## config.mk

```make
export PLATFORM = ihp-sg13g2
export DESIGN_NAME = fifo_arbiter_rr
export DESIGN_NICKNAME = d
export VERILOG_FILES = /design/src/rtl/fifo_arbiter_rr_pkg.sv /design/src/rtl/fifo_arbiter_rr_rr_grant.sv /design/src/rtl/fifo_arbiter_rr.sv
export SDC_FILE = /design/constraint.sdc
export NUM_CORES = 1
export LEC_CHECK = 0
export BUFFER_PORTS_ARGS = -buffer_cell sg13g2_buf_4
export CORE_ASPECT_RATIO = 1.4
export CORE_MARGIN = 20
export CORE_UTILIZATION = 45
export CTS_BUF_LIST = sg13g2_buf_8 sg13g2_buf_16
export DETAILED_ROUTE_END_ITERATION = 12
export PLACE_DENSITY = 0.81
export SYNTH_ARGS = -nofsm -noshare
export SYNTH_HDL_FRONTEND = slang
export SYNTH_SLANG_ARGS = --single-unit
export TNS_END_PERCENT = 50
```

## constraint.sdc

```tcl
create_clock -name clk -period 1.5 [get_ports clk]
set_input_delay 0.225 -clock clk [delete_from_list [all_inputs] [get_ports clk]]
set_output_delay 0.225 -clock clk [all_outputs]
set_load 0.01 [all_outputs]
```

## src/rtl/fifo_arbiter_rr_pkg.sv

```systemverilog
// Shared definitions for the round-robin FIFO scheduler: FSM encoding, port count, word layout.
// Latency: n/a (declarations only).
// Backpressure: n/a.
package fifo_arbiter_rr_pkg;

    // Number of ingress and egress FIFOs; the grant width below assumes exactly four.
    localparam int NUM_PORTS = 4;

    // Default word width; the top two bits of a word carry the destination FIFO index.
    localparam int TAMANO_DATOS_DEF = 10;
    localparam int DEST_W           = 2;

    // Consecutive stalled SEND cycles tolerated before the sticky error flag rises.
    localparam int STALL_MAX_DEF = 16;

    // FSM encoding, kept as plain constants so older tools can consume the package.
    localparam logic [1:0] ST_IDLE    = 2'd0;
    localparam logic [1:0] ST_READ    = 2'd1;
    localparam logic [1:0] ST_CAPTURE = 2'd2;
    localparam logic [1:0] ST_SEND    = 2'd3;

    // Index -> one-hot strobe for a four-port bank.
    function automatic logic [NUM_PORTS-1:0] onehot4(input logic [1:0] idx);
        onehot4 = 4'b0001 << idx;
    endfunction

endpackage

```

## src/rtl/fifo_arbiter_rr_rr_grant.sv

```systemverilog
// Round-robin pick: first requester strictly after last_grant, wrapping modulo four.
// Latency: purely combinational.
// Backpressure: none; the caller decides when a pick is consumed.
module fifo_arbiter_rr_rr_grant
    import fifo_arbiter_rr_pkg::*;
(
    input  logic [NUM_PORTS-1:0] req,
    input  logic [1:0]           last_grant,
    output logic                 valid,
    output logic [1:0]           g
);

    logic [1:0] idx;
    logic       found;

    // Scan last_grant+1, +2, +3, +4 so the previous winner has the lowest priority.
    always_comb begin
        g     = 2'd0;
        found = 1'b0;
        idx   = 2'd0;
        for (int k = 1; k <= NUM_PORTS; k++) begin
            idx = last_grant + 2'(k);
            if (!found && req[idx]) begin
                g     = idx;
                found = 1'b1;
            end
        end
        valid = found;
    end

endmodule

```

## src/rtl/fifo_arbiter_rr.sv

```systemverilog
// Moves one word at a time from four ingress FIFOs to four egress FIFOs, round-robin over sources.
// Latency: 4 cycles per word minimum (IDLE pick, READ pop, CAPTURE data, SEND push).
// Backpressure: holds in SEND while the destination's almost_full is high; sticky error after stall_max stalls.
module fifo_arbiter_rr
    import fifo_arbiter_rr_pkg::*;
#(
    parameter int tamano_datos = TAMANO_DATOS_DEF,
    parameter int stall_max    = STALL_MAX_DEF
) (
    input  logic                          clk,
    input  logic                          reset,
    input  logic [NUM_PORTS-1:0]          in_empty,
    input  logic [NUM_PORTS*tamano_datos-1:0] in_data,
    output logic [NUM_PORTS-1:0]          in_pop,
    input  logic [NUM_PORTS-1:0]          out_almost_full,
    output logic [NUM_PORTS-1:0]          out_push,
    output logic [tamano_datos-1:0]       out_data,
    output logic [1:0]                    grant,
    output logic                          idle,
    output logic                          error
);

    localparam int                DEST_LSB = tamano_datos - DEST_W;
    localparam int                CNT_W    = $clog2(stall_max + 1);
    localparam logic [CNT_W-1:0]  CNT_MAX  = CNT_W'(stall_max);

    logic [1:0]              state_q, state_d;
    logic [1:0]              grant_q, grant_d;
    logic [1:0]              last_grant_q, last_grant_d;
    logic [NUM_PORTS-1:0]    in_pop_q, in_pop_d;
    logic [tamano_datos-1:0] hold_q, hold_d;
    logic [CNT_W-1:0]        stall_cnt_q, stall_cnt_d;
    logic                    error_q, error_d;

    logic [NUM_PORTS-1:0]    req;
    logic                    rr_valid;
    logic [1:0]              rr_g;
    logic [DEST_W-1:0]       dest;

    assign req  = ~in_empty;
    assign dest = hold_q[tamano_datos-1:DEST_LSB];

    fifo_arbiter_rr_rr_grant u_rr_grant (
        .req        (req),
        .last_grant (last_grant_q),
        .valid      (rr_valid),
        .g          (rr_g)
    );

    // Next-state logic; out_push is the only output that looks at an input (the egress almost_full).
    always_comb begin
        state_d      = state_q;
        grant_d      = grant_q;
        last_grant_d = last_grant_q;
        in_pop_d     = in_pop_q;
        hold_d       = hold_q;
        stall_cnt_d  = stall_cnt_q;
        error_d      = error_q;
        out_push     = '0;
        case (state_q)
            ST_IDLE: begin
                if (rr_valid) begin
                    grant_d  = rr_g;
                    in_pop_d = onehot4(rr_g);
                    state_d  = ST_READ;
                end
            end
            ST_READ: begin
                // The pop strobe lives for this single cycle; data appears next cycle.
                in_pop_d = '0;
                state_d  = ST_CAPTURE;
            end
            ST_CAPTURE: begin
                hold_d  = in_data[int'(grant_q)*tamano_datos +: tamano_datos];
                state_d = ST_SEND;
            end
            ST_SEND: begin
                if (!out_almost_full[dest]) begin
                    out_push     = onehot4(dest);
                    last_grant_d = grant_q;
                    stall_cnt_d  = '0;
                    state_d      = ST_IDLE;
                end else begin
                    if (stall_cnt_q != CNT_MAX) begin
                        stall_cnt_d = stall_cnt_q + 1'b1;
                    end
                    // Flag only; the word keeps waiting for space.
                    if (stall_cnt_d == CNT_MAX) begin
                        error_d = 1'b1;
                    end
                end
            end
            default: state_d = ST_IDLE;
        endcase
    end

    // State registers; last_grant resets to 3 so FIFO 0 wins the first arbitration.
    always_ff @(posedge clk) begin
        if (reset) begin
            state_q      <= ST_IDLE;
            grant_q      <= 2'd0;
            last_grant_q <= 2'd3;
            in_pop_q     <= '0;
            hold_q       <= '0;
            stall_cnt_q  <= '0;
            error_q      <= 1'b0;
        end else begin
            state_q      <= state_d;
            grant_q      <= grant_d;
            last_grant_q <= last_grant_d;
            in_pop_q     <= in_pop_d;
            hold_q       <= hold_d;
            stall_cnt_q  <= stall_cnt_d;
            error_q      <= error_d;
        end
    end

    assign in_pop   = in_pop_q;
    assign out_data = hold_q;
    assign grant    = grant_q;
    assign idle     = (state_q == ST_IDLE);
    assign error    = error_q;

endmodule

```

## ihp-sg13g2_excerpts/config.mk

```make
# Excerpt of ihp-sg13g2/config.mk
# A value set with ?= is a default, which the design's own settings replace.
export DONT_USE_CELLS += \
sg13g2_lgcp_1 \
sg13g2_sighold \
sg13g2_slgcp_1 \
sg13g2_dfrbp_2
export IO_PLACER_V ?= Metal2
export IO_PLACER_H ?= Metal3
export CORE_MARGIN ?= 17.5
export PLACE_DENSITY ?= 0.65
export MIN_ROUTING_LAYER    ?= Metal2
export MAX_ROUTING_LAYER    ?= Metal5
```

## ihp-sg13g2_excerpts/tech.lef

```lef
# Excerpt of ihp-sg13g2/lef/sg13g2_tech.lef
LAYER Metal1
  TYPE ROUTING ;
  DIRECTION HORIZONTAL ;
  PITCH 0.42 ;
  WIDTH 0.16 ;
END Metal1
LAYER Metal2
  TYPE ROUTING ;
  DIRECTION VERTICAL ;
  PITCH 0.48 ;
  WIDTH 0.20 ;
END Metal2
LAYER Metal3
  TYPE ROUTING ;
  DIRECTION HORIZONTAL ;
  PITCH 0.42 ;
  WIDTH 0.20 ;
END Metal3
LAYER Metal4
  TYPE ROUTING ;
  DIRECTION VERTICAL ;
  PITCH 0.48 ;
  WIDTH 0.20 ;
END Metal4
LAYER Metal5
  TYPE ROUTING ;
  DIRECTION HORIZONTAL ;
  PITCH 0.42 ;
  WIDTH 0.20 ;
END Metal5
# Excerpt of ihp-sg13g2/lef/sg13g2_stdcell.lef
SITE CoreSite
  CLASS CORE ;
  SIZE 0.48 BY 3.78 ;
END CoreSite
```

## ihp-sg13g2_excerpts/setRC.tcl

```tcl
# Excerpt of ihp-sg13g2/setRC.tcl
# Resistance in kohm and capacitance in pF, per um of wire. Final timing uses extracted values instead.
set_layer_rc -layer Metal2 -resistance 2.53519E-03 -capacitance 1.69121E-04
set_layer_rc -layer Metal3 -resistance 1.54329E-03 -capacitance 1.82832E-04
set_layer_rc -layer Metal4 -resistance 6.31424E-04 -capacitance 1.66454E-04
set_layer_rc -layer Metal5 -resistance 6.84051E-04 -capacitance 8.57431E-05
set_wire_rc -signal -resistance 2.07259E-03 -capacitance 1.73072E-04
set_wire_rc -clock -resistance 2.48603E-03 -capacitance 1.44812E-04
```

## ihp-sg13g2_excerpts/cells.lib

```liberty
/* Excerpt of the cell library that the flow read, with its values unchanged. It holds, for a
   selection of cell families, the type with the most instances after synthesis of run 1. It also
   covers part of the worst setup path after synthesis of run 1. Delay tables are given for some
   arcs of that path, cut to the rows and columns near its slews and loads. Of an arc's conditions,
   only those that set its delay on the path are kept. Other cells, attributes and tables are
   omitted. */
/* ihp-sg13g2/lib/sg13g2_stdcell_typ_1p20V_25C.lib */
library (sg13g2_stdcell_typ_1p20V_25C) {
  delay_model : table_lookup;
  capacitive_load_unit (1,pf);
  leakage_power_unit : "1pW";
  time_unit : "1ns";
  voltage_unit : "1V";
  input_threshold_pct_fall : 50;
  input_threshold_pct_rise : 50;
  nom_temperature : 25;
  nom_voltage : 1.2;
  output_threshold_pct_fall : 50;
  output_threshold_pct_rise : 50;
  slew_lower_threshold_pct_fall : 20;
  slew_lower_threshold_pct_rise : 20;
  slew_upper_threshold_pct_fall : 80;
  slew_upper_threshold_pct_rise : 80;
  operating_conditions (sg13g2_stdcell_typ_1p20V_25C) {
    process : 1;
    temperature : 25;
    voltage : 1.2;
  }
  lu_table_template (TIMING_DELAY_7x7ds1) {
    variable_1 : input_net_transition;
    variable_2 : total_output_net_capacitance;
  }
  cell (sg13g2_a21oi_1) {
    area : 9.072;
    cell_leakage_power : 114.477;
    pin (Y) {
      direction : "output";
      function : "!((A1*A2)+B1)";
    }
    pin (A1) {
      direction : "input";
      capacitance : 0.00301392;
    }
    pin (A2) {
      direction : "input";
      capacitance : 0.00304949;
    }
    pin (B1) {
      direction : "input";
      capacitance : 0.00287829;
    }
  }
  cell (sg13g2_dfrbpq_1) {
    area : 48.9888;
    cell_leakage_power : 510.516;
    pin (Q) {
      direction : "output";
      function : "IQ";
      timing () {
        related_pin : "CLK";
        timing_sense : non_unate;
        timing_type : rising_edge;
        cell_rise (TIMING_DELAY_7x7ds1) {
          index_1 ("0.0186, 0.0966, 0.174");
          index_2 ("0.0234, 0.039");
          values ( \
            "0.221556, 0.264872", \
            "0.259702, 0.303134", \
            "0.28525, 0.328671" \
          );
        }
      }
    }
    pin (CLK) {
      direction : "input";
      capacitance : 0.00276968;
    }
    pin (D) {
      direction : "input";
      capacitance : 0.00141962;
    }
    pin (RESET_B) {
      direction : "input";
      capacitance : 0.00508666;
    }
    ff (IQ,IQN) {
      clear : "RESET_B'";
      clocked_on : "CLK";
      next_state : "D";
    }
  }
  cell (sg13g2_mux4_1) {
    area : 38.1024;
    pin (X) {
      direction : "output";
      function : "(A0*(!S0*!S1))+(A1*(S0*!S1))+(A2*(!S0*S1))+(A3*(S0*S1))";
      timing () {
        related_pin : "S0";
        timing_sense : negative_unate;
        timing_type : combinational;
        when : "(A2 * !A3 * S1)";
        cell_fall (TIMING_DELAY_7x7ds1) {
          index_1 ("0.0966, 0.174, 0.3294");
          index_2 ("0.0234, 0.039, 0.0648");
          values ( \
            "0.315231, 0.355565, 0.416041", \
            "0.3404, 0.380296, 0.440952", \
            "0.377372, 0.417106, 0.477745" \
          );
        }
      }
    }
    pin (A0) {
      direction : "input";
      capacitance : 0.0027824;
    }
    pin (A1) {
      direction : "input";
      capacitance : 0.00275974;
    }
    pin (A2) {
      direction : "input";
      capacitance : 0.00278105;
    }
    pin (A3) {
      direction : "input";
      capacitance : 0.00284281;
    }
    pin (S0) {
      direction : "input";
      capacitance : 0.00824878;
    }
    pin (S1) {
      direction : "input";
      capacitance : 0.00501805;
    }
  }
  cell (sg13g2_nand2_1) {
    area : 7.2576;
    cell_leakage_power : 81.2456;
    pin (Y) {
      direction : "output";
      function : "!(A*B)";
    }
    pin (A) {
      direction : "input";
      capacitance : 0.00288593;
    }
    pin (B) {
      direction : "input";
      capacitance : 0.00297812;
    }
  }
  cell (sg13g2_o21ai_1) {
    area : 9.072;
    pin (Y) {
      direction : "output";
      function : "!((A1+A2)*B1)";
      timing () {
        related_pin : "A1";
        timing_sense : negative_unate;
        timing_type : combinational;
        cell_fall (TIMING_DELAY_7x7ds1) {
          index_1 ("0.0966, 0.174, 0.3294");
          index_2 ("0.001, 0.0234");
          values ( \
            "0.0732122, 0.176555", \
            "0.089886, 0.206298", \
            "0.11147, 0.254549" \
          );
        }
      }
      timing () {
        related_pin : "A2";
        timing_sense : negative_unate;
        timing_type : combinational;
        cell_rise (TIMING_DELAY_7x7ds1) {
          index_1 ("0.0186, 0.0966, 0.174");
          index_2 ("0.001, 0.0234");
          values ( \
            "0.0584838, 0.216364", \
            "0.0878974, 0.251992", \
            "0.108542, 0.286795" \
          );
        }
      }
    }
    pin (A1) {
      direction : "input";
      capacitance : 0.00337155;
    }
    pin (A2) {
      direction : "input";
      capacitance : 0.0033406;
    }
    pin (B1) {
      direction : "input";
      capacitance : 0.00320963;
    }
  }
}
```

; ---- Word-level counts from Yosys, hierarchy flattened
; Index checks and enable logic that the tools add are counted.
[totals]
reg_bits = 26
latchBits = 0
ram_bits = 0
rom_bits = 0
in_bits = 50
out_inout_bits = 22
elab_cells = 71
memories = 0
[classes]
addsub = 4
mul = 1
div_mod_pow = 0
order_cmp = 5
eq_ne = 7
shifts = 3
muxes = 29
n_bitwise = 2
n_reduce_logical = 13
[op_table]
columns = cell, n
row1 = $shiftx A40 B7 Y10, 1
row2 = $mux W5, 4
row3 = $lt A2 B3 Y1 const B, 5
row4 = $mux W2, 6
row5 = $mux W4, 3
row6 = $bmux W1 S2, 5
row7 = $mux W1, 9
row8 = $pmux W2 S4, 1
row9 = $pmux W4 S2, 1
row10 = $reduce_and A2 Y1, 4
row11 = $shl A1 B2 Y4 const A, 2
row12 = $add A5 B1 Y5 const B, 1
row13 = $eq A5 B5 Y1 const B, 1
row14 = $mul A2 B3 Y5 const B, 1
row15 = $ne A5 B5 Y1 const B, 1
row16 = $add A2 B2 Y2 const B, 2
row17 = $eq A2 B2 Y1 const B, 2
row18 = $not A4 Y4, 1
row19 = $logic_and A1 B1 Y1, 3
row20 = $logic_not A1 Y1, 3
row21 = $reduce_and A3 Y1, 1
row22 = $add A2 B1 Y2 const B, 1
row23 = $eq A2 B1 Y1 const B, 1
row24 = $logic_not A2 Y1, 1
row25 = other kinds (4), 4

; ---- Logic depth before layout (Yosys ltp)
; Gate-level depths: netlist of run 1.
[logic_depth]
depth_word = 16
depth_mapped = 5
depth_no_buf = 5

; ---- Modules after synthesis
; Synthesis of run 1 repeated with hierarchy kept, for this count alone.
[hier_totals]
cells_unflattened = 165
area_unflattened_um2 = 2863.0
[modules_own_cells]
columns = mod, instances, cells_each, area_per_inst_um2, seq_area_each_um2
row1 = fifo_arbiter_rr, 1, 150, 2714.2, 1273.7
row2 = fifo_arbiter_rr_rr_grant, 1, 15, 148.7, 0.0

; ---- Worst setup path after synthesis of run 1
; No wires, ideal clock.
[synth_timing]
path_kind = flip-flop to flip-flop
from = register hold_q[8] (netlist: out_data[8])
to = register stall_cnt_q[4]
setup_time_ns = 0.127
t_arrival_ns = 0.839
required_time_ns = 1.373
setup_slack_ns = 0.534
stages_incl_launch_ff = 4
path_buffers = 0
period_less_slack_ns = 0.966
path_cell_list = dfrbpq_1 mux4_1 o21ai_1 o21ai_1
[synth_via]
elab_chain_cells = 3
[synth_rtl]
columns = item, line
row1 = "start, declared", fifo_arbiter_rr.sv:31  ; logic [tamano_datos-1:0] hold_q, hold_d;
row2 = "start signal, assigned", fifo_arbiter_rr.sv:112  ; hold_q <= hold_d;
row3 = $bmux W1 S2, fifo_arbiter_rr.sv:78  ; if (!out_almost_full[dest]) begin
row4 = $mux W1 (implied by the code), fifo_arbiter_rr.sv:78
row5 = $mux W5, fifo_arbiter_rr.sv:78
row6 = "end signal, assigned", fifo_arbiter_rr.sv:113  ; stall_cnt_q <= stall_cnt_d;
row7 = "end, declared", fifo_arbiter_rr.sv:32  ; logic [CNT_W-1:0] stall_cnt_q, stall_cnt_d;
; No other way between the ends. The select of a mux whose other input is x is not followed.
; A chain may end at the register's enable or synchronous reset.

; ---- Final worst setup path of run 1
[layout_timing]
from = register state_q[1]
to = output port out_push[2]
[layout_via]
elab_chain_cells = 2
[layout_rtl]
columns = item, line
row1 = "start, declared", fifo_arbiter_rr.sv:27  ; logic [1:0] state_q, state_d;
row2 = "start signal, assigned", fifo_arbiter_rr.sv:108  ; state_q <= state_d;
row3 = $eq A2 B2 Y1, fifo_arbiter_rr.sv:60  ; case (state_q)
row4 = $mux W4, fifo_arbiter_rr.sv:60
row5 = "end, declared", fifo_arbiter_rr.sv:16  ; output logic [NUM_PORTS-1:0] out_push,
; No other way between the ends.

; ---- Use of the excerpt's cells after synthesis of run 1
[synth_cells_by_type]
columns = lib_cell, n, area_um2
row1 = nand2_1, 27, 196.0
row2 = dfrbpq_1, 26, 1273.7
row3 = a21oi_1, 15, 136.1
row4 = o21ai_1, 13, 117.9
row5 = mux4_1, 11, 419.1
row6 = other types (24), 72, 696.6
row7 = total, 164, 2839.4

; ---- Slew, load and delay along the worst setup path after synthesis of run 1
; No wires, ideal clock.
[synth_path_start]
path_kind = flip-flop to flip-flop
launch_clock_arrival_ns = 0.0000
[synth_arcs]
columns = lib_cell, arc, edge_in_out, input_slew_ns, fanout, output_load_pF, arc_delay_ns
row1 = dfrbpq_1, CLK->Q, rise->rise, 0.0000, 6, 0.0318, 0.2357
row2 = mux4_1, S0->X, rise->fall, 0.1367, 8, 0.0265, 0.3363
row3 = o21ai_1, A2->Y, fall->rise, 0.1098, 4, 0.0125, 0.1768
row4 = o21ai_1, A1->Y, rise->fall, 0.1652, 1, 0.0014, 0.0902
[synth_capture]
t_arrival_ns = 0.8390
required_time_ns = 1.3728
setup_slack_ns = 0.5339

==> results.toml, run 1 <==
[status]
status = "completed"

[clocking]
cts.clk_slew.worst_paths_ps = 30
postCtsSetupBuffers = 0
cts_buffer_depth = 2
cts.sinks = 26
cts_tree = "done"
clkLatencyLatePin_ps = 140
cts-root-buf = "buf_8"
htree_levels = 2
cts_buffers = 5
cts-hold-fix-buffers = 0
cts_resized = 0

[sta]
fmax_mhz = 791.5
drv_slew = 0
drv_fanout = 0
grt_setup_unrepaired = "no"
holdWs_ps = 225.8
finClkSkew_ps = 2.907
setup_tns_ps = 0
min_period_ps = 1263
relSlewSlack_pct = 90.39
worstMarginPinSlew_ps = 241.0
hold_viol = 0
setup-violations-final = 0
final.period_utilization_pct = 84.22

[final_layout]
drive_above_1_share_pct = 29.63
fillCellCount = 299
insertedDiodeCount = 0
syn_to_final_growth_pct = 47.60
nets = 320

[placement]
port_buffers = 71
place_congestion = 0.5196
post-dp-hpwl_mm = 5.939

[critical_path]
path_cells = "nand2_1 -> buf_1 -> nor4_1 -> buf_4"
cp_slowest_cell = "dfrbpq_1"
critPathMaxFanout = 8
cpPeakStageDelay_ps = 250
worst_setup_path_start_kind = "register"
worstPathArrival_ps = 1040
cp.required_ps = 1270
end_kind = "primary output"
worstSetupPathType = "register to primary output"

[global_routing]
antenna_found_initial = 0
grt_max_degree = 9
gr-total-overflow = 0
grt_pass1_vias = 1584
grt.total_usage_pct = 7.169
grt_pass1_wl_mm = 10.94

[synthesis]
synth.top_cell.area_share_pct = 44.86
yosys-top-cells-area = "dfrbpq_1, mux4_1, nand2_1"
syn_inst = 164
synth.most_common_cell = "nand2_1"
synth_seq_cells = 26
yosys_warnings = 1
yosysUniqueCellTypes = 29
synth_common_cells = "nand2_1, dfrbpq_1, a21oi_1, o21ai_1"
syn-cell-area_um2 = 2840
synthFlopType = "dfrbpq_1"
syn-mean-instance-area_um2 = 17.31
yosysTopAreaCell = "dfrbpq_1"
ys_seq_area_share_pct = 44.86

[die]
die_y_um = 134.0
placement_rows = 24
start_util_pct = 46.91
core-area_um2 = 6053
tap_cells = 0
pin_count = 72
die-area_um2 = 14360
die-width_um = 107.1

[power_and_ir_drop]
vdd_drop_max_v = 0.005270
power_density_nw_per_um2 = 426.8
power.leakage_nw = 145.9

[route]
drc = 0
drt_iter0_drc = 107
detail_route.wl_per_cell_um = 26.32
vias = 1532
viasPerCell = 5.674
totalWireLength_mm = 7.106
ant_nets = 0
dr.pass1.iters = 4

[hold_path]
hold_class = "primary input to register"

[flow_run]
maxCapViolCount = 0
## final timing paths
| path | start | endpoint | slack (ps) | depth (start not counted) |
|---|---|---|---|---|
| hold reg to reg | error$_SDFFE_PP0P_ | error$_SDFFE_PP0P_ | 290 | 2 |
| setup / recovery | state_q[1]$_SDFFE_PP0P_ | out_push[2] | 240 | 4 |
| setup reg to reg | state_q[1]$_SDFFE_PP0P_ | stall_cnt_q[4]$_SDFFE_PP0P_ | 370 | 5 |
| hold / removal | reset | stall_cnt_q[0]$_SDFFE_PP0P_ | 230 | 2 |
## cell type report
type	instances	area (um2)	share of cell area, %
inverter	8	45.36	1.082
timing repair buffer	80	1103	26.32
multi-input combinational	123	1452	34.63
clock buffer	5	117.9	2.814
clock inverter	2	10.89	0.2597
tie	26	188.7	4.502
sequential	26	1274	30.39
## per-stage QoR
stage / cells / worst slack (ps) / area [um2] / util, % / power, mW
2_1_floorplan: 189 / 533.9 / 3021 / - / 1.217
3_3_place_gp: 263 / 465.5 / 4062 / 67.12 / 1.368
3_5_place_dp: 263 / 388.2 / 4062 / 67.12 / 1.376
4_1_cts: 270 / 247.2 / 4191 / 69.24 / 1.791
5_1_grt: 270 / 127.5 / 4191 / 69.24 / 1.838
6_report: 270 / 236.6 / 4191 / 69.24 / 1.789
## worst max-delay path: cells and delay by family, from the launching register on
kind | cells | cell delay [ps]
and+or+nand+nor | 2 | 330
buffers and inverters | 2 | 320
DFF | 1 | 250
## layer usage
layer	up-vias	wire, um	GRT usage [%]
Metal2	680	4374	20.72
Metal3	38	2581	9.231
Metal5	-	0	0
Metal1	814	-	-
Metal4	0	149	0.06773
## power breakdown
part / internal (mW) / switching, mW
Combinational: 0.208 / 0.139
Clock: 0.250 / 0.169
Sequential: 0.990 / 0.0333
Total: 1.45 / 0.341
## cells in the final DEF, fill, tap and decap left out, types with 3 or more instances in the layout
cell,instances
nor2_1,9
a21oi_1,15
o21ai_1,13
inv_1,9
nand2b_1,3
mux4_1,11
buf_4,72
nand4_1,3
nor3_1,5
and2_1,3
a21o_1,4
nand3_1,11
nand2_1,27
dfrbpq_1,26
buf_8,5
buf_1,8
a22oi_1,4
tiehi,26
## registers in the layout, summed over array words and instances, names as in the netlist
register,flops
in_pop,4
out_data,10
grant,2
stall_cnt_q,5
state_q,2
last_grant_q,2
error,1
## cells by family (layout without fill, tap and decap cells)
logic type             after synthesis  in the layout  synth area share, %
other                                1             26               0.2556
AO/OA/AOI/OAI                       37             37                12.77
flip-flops                          26             26                44.86
buffers and inverters               14             95                3.770
XOR/XNOR                             2              2                1.022
multiplexers                        12             12                15.46
AND/OR/NAND/NOR                     72             72                21.85
No activity file was read; power rests on OpenSTA's default activity.
==> inputs of run 2 (changes only) <==
--- a/config.mk
+++ b/config.mk
@@ -5,13 +5,14 @@
 export SDC_FILE = /design/constraint.sdc
 export NUM_CORES = 1
 export LEC_CHECK = 0
+export ABC_AREA = 1
 export BUFFER_PORTS_ARGS = -buffer_cell sg13g2_buf_4
 export CORE_ASPECT_RATIO = 1.4
 export CORE_MARGIN = 20
 export CORE_UTILIZATION = 45
 export CTS_BUF_LIST = sg13g2_buf_8 sg13g2_buf_16
 export DETAILED_ROUTE_END_ITERATION = 12
-export PLACE_DENSITY = 0.81
+export PLACE_DENSITY = 0.78
 export SYNTH_ARGS = -nofsm -noshare
 export SYNTH_HDL_FRONTEND = slang
 export SYNTH_SLANG_ARGS = --single-unit
==> constraint.sdc (replaced) <==
create_clock -name clk -period 1.21 [get_ports clk]
set_input_delay 0.1815 -clock clk [delete_from_list [all_inputs] [get_ports clk]]
set_output_delay 0.1815 -clock clk [all_outputs]
set_load 0.01 [all_outputs]
==> results.toml, run 2 <==
[status]
status = "completed"

[flow_run]
maxCapViolCount = 0

[critical_path]
worstPathArrival_ps = 970
crit_start = "out_data[9]$_SDFFE_PP0P_"
cp-endpoint = "out_push[3]"
worstSetupPathType = "register to primary output"
r2r_start = "last_grant_q[0]$_SDFFE_PP1P_"
cp.required_ps = 1030
r2r_slack_ps = 90
end_kind = "primary output"
critPathMaxFanout = 4
worst_setup_path_start_kind = "register"
ff2ff_path_depth = 12
r2r_end = "in_pop[1]$_SDFFE_PP0P_"

[synthesis]
syn-cell-area_um2 = 3320
yosys-top-cells-area = "dfrbpq_1, a21oi_1, nand2_1"
synth.most_common_cell = "a21oi_1"
syn_inst = 245
yosysUniqueCellTypes = 25
ys_seq_area_share_pct = 38.37
yosysTopAreaCell = "dfrbpq_1"
synth_common_cells = "a21oi_1, nand2_1, inv_1, dfrbpq_1, nor2_1"
synth_seq_cells = 26
syn-mean-instance-area_um2 = 13.55
synth.top_cell.area_share_pct = 38.37
synthFlopType = "dfrbpq_1"
yosys_warnings = 1

[route]
vias = 1820
drt_iter0_drc = 65
ant_nets = 0
dr_wl_metal3_mm = 3.250
drc = 0
dr.pass1.iters = 4
detail_route.wl_per_cell_um = 21.16
wl_metal4_um = 129
viasPerCell = 5.056
wl_metal2_mm = 4.238
totalWireLength_mm = 7.617

[final_layout]
final_common_cell = "buf_4"
most-common-layout-cells = "buf_4, nand2_1, a21oi_1"
fin_util_pct = 67.92
drive_above_1_share_pct = 33.06
syn_to_final_growth_pct = 44.75
nets = 410
insertedDiodeCount = 0
largest_reg_flops = 10
design_area_um2 = 4806

[die]
die-width_um = 112.6
tap_cells = 0
core-area_um2 = 7076
die-area_um2 = 15950
placement_rows = 26
pin_count = 72
die_y_um = 141.6
start_util_pct = 46.92

[power_and_ir_drop]
power_switching_share_pct = 21.39
clockPowerShare_pct = 22.0
power_density_nw_per_um2 = 485.0
switching_power_uw = 498.7
p_int_mw = 1.832
comb_power_share_pct = 23.3
vdd_drop_max_v = 0.006800
sequentialPowerShare_pct = 54.7
power.leakage_nw = 177.7

[sta]
min_period_ps = 1156
setup-violations-final = 0
hold_viol = 0
worstMarginPinSlew_ps = 215.6
final.period_utilization_pct = 95.53
grt_setup_unrepaired = "yes"
drv_slew = 0
relSlewSlack_pct = 91.40
drv_fanout = 0
fmax_mhz = 865.1
finClkSkew_ps = 1.039

[clocking]
htree_levels = 2
cts-root-buf = "buf_8"
cts_tree = "done"
clkLatencyLatePin_ps = 140
cts.clk_slew.worst_paths_ps = 30
cts-hold-fix-buffers = 0
cts_buffer_depth = 2
cts.sinks = 26
cts_buffers = 5

[hold_path]
hold_class = "primary input to register"

[global_routing]
grt.total_usage_pct = 6.825
antenna_found_initial = 0
grt_pass1_wl_mm = 11.84
grt_max_degree = 9
gr-total-overflow = 0
grt_pass1_vias = 1895

[placement]
post_dp_cell_area_um2 = 4565
port_buffers = 71
place_congestion = 0.6072
post-dp-hpwl_mm = 6.375
[run 2: worst max-delay path, cell delays in order (launching register included)]
cell and delay (ps):
dfrbpq_2 210, inv_4 40, buf_1 70, nand3_1 50
nand3_1 120, nor2_2 90, inv_2 60, nor3_2 90
buf_4 110
[run 2: power by group through the flow]
stage                     logic [mW]  registers [mW]  clock network, mW
after detailed placement       0.518            1.28                  0
after global placement         0.513            1.28                  0
after global routing           0.599            1.28              0.558
final                          0.543            1.28              0.513
after floorplan                0.291            1.28                  0
after CTS                      0.525            1.27              0.529
[run 2: final cells by class]
cell class | instances | area [um2]
Inverter | 30 | 206.8
Tie cell | 26 | 188.7
Sequential cell | 26 | 1279
Clock buffer | 5 | 117.9
Timing Repair Buffer | 93 | 1237
Clock inverter | 2 | 10.89
Multi-Input combinational cell | 178 | 1765
Fill cell | 359 | 2270
[run 2: worst min-delay path by stage]
stage | cells after the start | to | slack (ps) | startpoint
after floorplan | 1 | stall_cnt_q[3]$_SDFFE_PP0P_ | 230 | reset
after global placement | 2 | error$_SDFFE_PP0P_ | 280 | error$_SDFFE_PP0P_
after detailed placement | 2 | error$_SDFFE_PP0P_ | 280 | error$_SDFFE_PP0P_
after CTS | 2 | in_pop[2]$_SDFFE_PP0P_ | 190 | reset
after global routing | 2 | in_pop[2]$_SDFFE_PP0P_ | 200 | reset
final | 2 | in_pop[2]$_SDFFE_PP0P_ | 200 | reset
[run 2: per-layer routing]
metal	part of all wire, %	global-route usage [%]
Metal2	56	17.66
Metal3	43	10.54
Metal4	1.7	0
Metal5	0	0
[run 2: stage by stage]
stage / setup TNS [ps] / hold slack (ps) / power, mW / worst slack [ps] / instances
after global placement: 0 / 278.6 / 1.794 / 88.78 / 346
after detailed placement: 0 / 283.7 / 1.802 / 54.95 / 346
after CTS: 0 / 194.7 / 2.329 / 8.003 / 354
final: 0 / 202.1 / 2.331 / 54.03 / 360
after floorplan: 0 / 234.2 / 1.571 / 131.9 / 270
after global routing: -144.6 / 196.5 / 2.437 / -54.86 / 360
[run 2: repair_timing]
action	CTS	global route
endpoints found under the setup margin	4	8
setup buffers	1	6
pin swaps	2	7
resized for setup	6	11
[run 2: cells by family (layout without fill, tap and decap cells)]
kind of cell | after synthesis | after routing | share of synthesized area [%]
xor gates and xnor gates | 6 | 6 | 2.623
and+or+nand+nor | 101 | 101 | 26.56
DFF | 26 | 26 | 38.37
buffers and inverters | 40 | 130 | 9.182
other | 1 | 26 | 0.2186
AOI/OAI and AO/OA | 61 | 61 | 17.58
muxes | 10 | 10 | 5.465
==> inputs of run 3 (changes only) <==
--- a/config.mk
+++ b/config.mk
@@ -13,6 +13,8 @@
 export CTS_BUF_LIST = sg13g2_buf_8 sg13g2_buf_16
 export DETAILED_ROUTE_END_ITERATION = 12
 export PLACE_DENSITY = 0.78
+export REMOVE_ABC_BUFFERS = 1
+export SLEW_MARGIN = 20
 export SYNTH_ARGS = -nofsm -noshare
 export SYNTH_HDL_FRONTEND = slang
 export SYNTH_SLANG_ARGS = --single-unit
==> results.toml, run 3 (synthesis gave the netlist of run 2 again) <==
[status]
status = "complete, but fails checks"
violations = "negative setup slack"

[placement]
post-dp-hpwl_mm = 6.715
pre_cts_ws_ps = -14.81
post_dp_cell_area_um2 = 4610
port_buffers = 71
place_congestion = 0.5404

[sta]
min_period_ps = 1218
final.period_utilization_pct = 100.6
setup_slack_ps = -7.513
relSlewSlack_pct = 84.81
hold_viol = 0
finClkSkew_ps = 0.8697
worstMarginPinSlew_ps = 380.8
fmax_mhz = 821.3
holdWs_ps = 206.7
drv_fanout = 0
setup-violations-final = 1
drv_slew = 0
grt_setup_unrepaired = "yes"

[global_routing]
antenna_found_initial = 0
metal3_usage_pct = 8.930
grt_pass1_vias = 1953
use_metal4_pct = 0
grt.total_usage_pct = 7.175
grt_pass1_wl_mm = 12.57
grt_max_degree = 9
use_metal2_pct = 21.44
top_usage_layer = "Metal2"
gr-total-overflow = 0

[route]
totalWireLength_mm = 7.888
ant_nets = 0
drt_iter0_drc = 89
drc = 0
detail_route.wl_per_cell_um = 21.55
viasPerCell = 5.301
vias = 1940
dr.pass1.iters = 4

[clocking]
cts-root-buf = "buf_8"
cts.sinks = 26
clkLatencyLatePin_ps = 140
htree_levels = 2
cts.clk_slew.worst_paths_ps = 30
cts_buffers = 5
cts_tree = "done"
cts_buffer_depth = 2

[hold_path]
hold_end = "state_q[0]$_SDFFE_PP0P_"
hold_start = "reset"
min_path_cells = 2
hold_class = "primary input to register"

[critical_path]
critPathMaxFanout = 4
crit_start = "out_data[9]$_SDFFE_PP0P_"
worstSetupPathType = "register to primary output"
ff2ff_path_depth = 11
r2r_start = "last_grant_q[0]$_SDFFE_PP1P_"
cp.required_ps = 1030
r2r_end = "in_pop[3]$_SDFFE_PP0P_"
r2r_slack_ps = 70
worstPathArrival_ps = 1040
worst_setup_path_start_kind = "register"
end_kind = "primary output"

[power_and_ir_drop]
sequentialPowerShare_pct = 54.2
vdd_drop_max_v = 0.005144
power_density_nw_per_um2 = 482.2
comb_power_share_pct = 24.2
switching_power_uw = 506.3
clockPowerShare_pct = 21.6
p_int_mw = 1.843
power_switching_share_pct = 21.55
finalPower_mw = 2.349
power.leakage_nw = 173.1

[final_layout]
fillCellCount = 361
insertedDiodeCount = 0
drive_above_1_share_pct = 32.79
most-common-layout-cells = "buf_4, nand2_1, a21oi_1"
syn_to_final_growth_pct = 46.72
fin_util_pct = 68.85
nets = 416
design_area_um2 = 4872
final_common_cell = "buf_4"
multi_input_area_um2 = 1774
register_area_um2 = 1277
largest_reg_flops = 10

[die]
placement_rows = 26
pin_count = 72
die-area_um2 = 15950
die-width_um = 112.6
start_util_pct = 46.92
die_y_um = 141.6
tap_cells = 0
core-area_um2 = 7076

[flow_run]
maxCapViolCount = 0
[run 3: power by group through the flow]
stage | Combinational, mW | Clock (mW) | Sequential, mW
4_1_cts | 0.558 | 0.520 | 1.27
5_1_grt | 0.625 | 0.545 | 1.28
2_1_floorplan | 0.255 | 0 | 1.30
3_5_place_dp | 0.538 | 0 | 1.28
3_3_place_gp | 0.529 | 0 | 1.28
6_report | 0.568 | 0.507 | 1.27
[run 3: worst max-delay path by stage]
stage / endpoint / slack (ps)
CTS: out_push[3] / 8
finish: out_push[3] / -8
global route: out_push[3] / -90
floorplan: in_pop[3]$_SDFFE_PP0P_ / 40
detailed placement: out_push[0] / -10
global placement: out_push[0] / -0.4
[run 3: critical path, cell delays in order, from the launching register on]
cell      delay [ps]
dfrbpq_2         210
inv_4             40
nor2_2            40
a22oi_1           80
nand3_1          150
nor2_2           110
inv_2             70
nor3_2            90
buf_4            110
[run 3: layer usage]
metal   wire length [um]  share of wire (%)
Metal3              2759                 35
Metal2              4875                 62
Metal5                 0                  0
Metal4               253                3.2
[run 3: cell type report]
type                            count  share of cell area [%]
Tie cell                           26                   3.873
Clock inverter                      2                  0.2235
Clock buffer                        5                   2.421
Inverter                           30                   4.283
Timing Repair Buffer               99                   26.56
Multi-Input combinational cell    178                   36.42
Sequential cell                    26                   26.22
[run 3: repair_timing]
item | 4_1_cts | 5_1_grt
hold buffers | 0 | 0
cloned | 0 | 0
endpoints found under the setup margin | 4 | 14
pin swaps | 2 | 7
gates resized for setup | 9 | 8
setup buffers | 7 | 3
[run 3: per-stage QoR]
stage	cells	setup TNS, ps
floorplan	260	0
global placement	349	-0.3503
detailed placement	349	-28.09
CTS	363	0
global route	366	-424.3
finish	366	-7.513
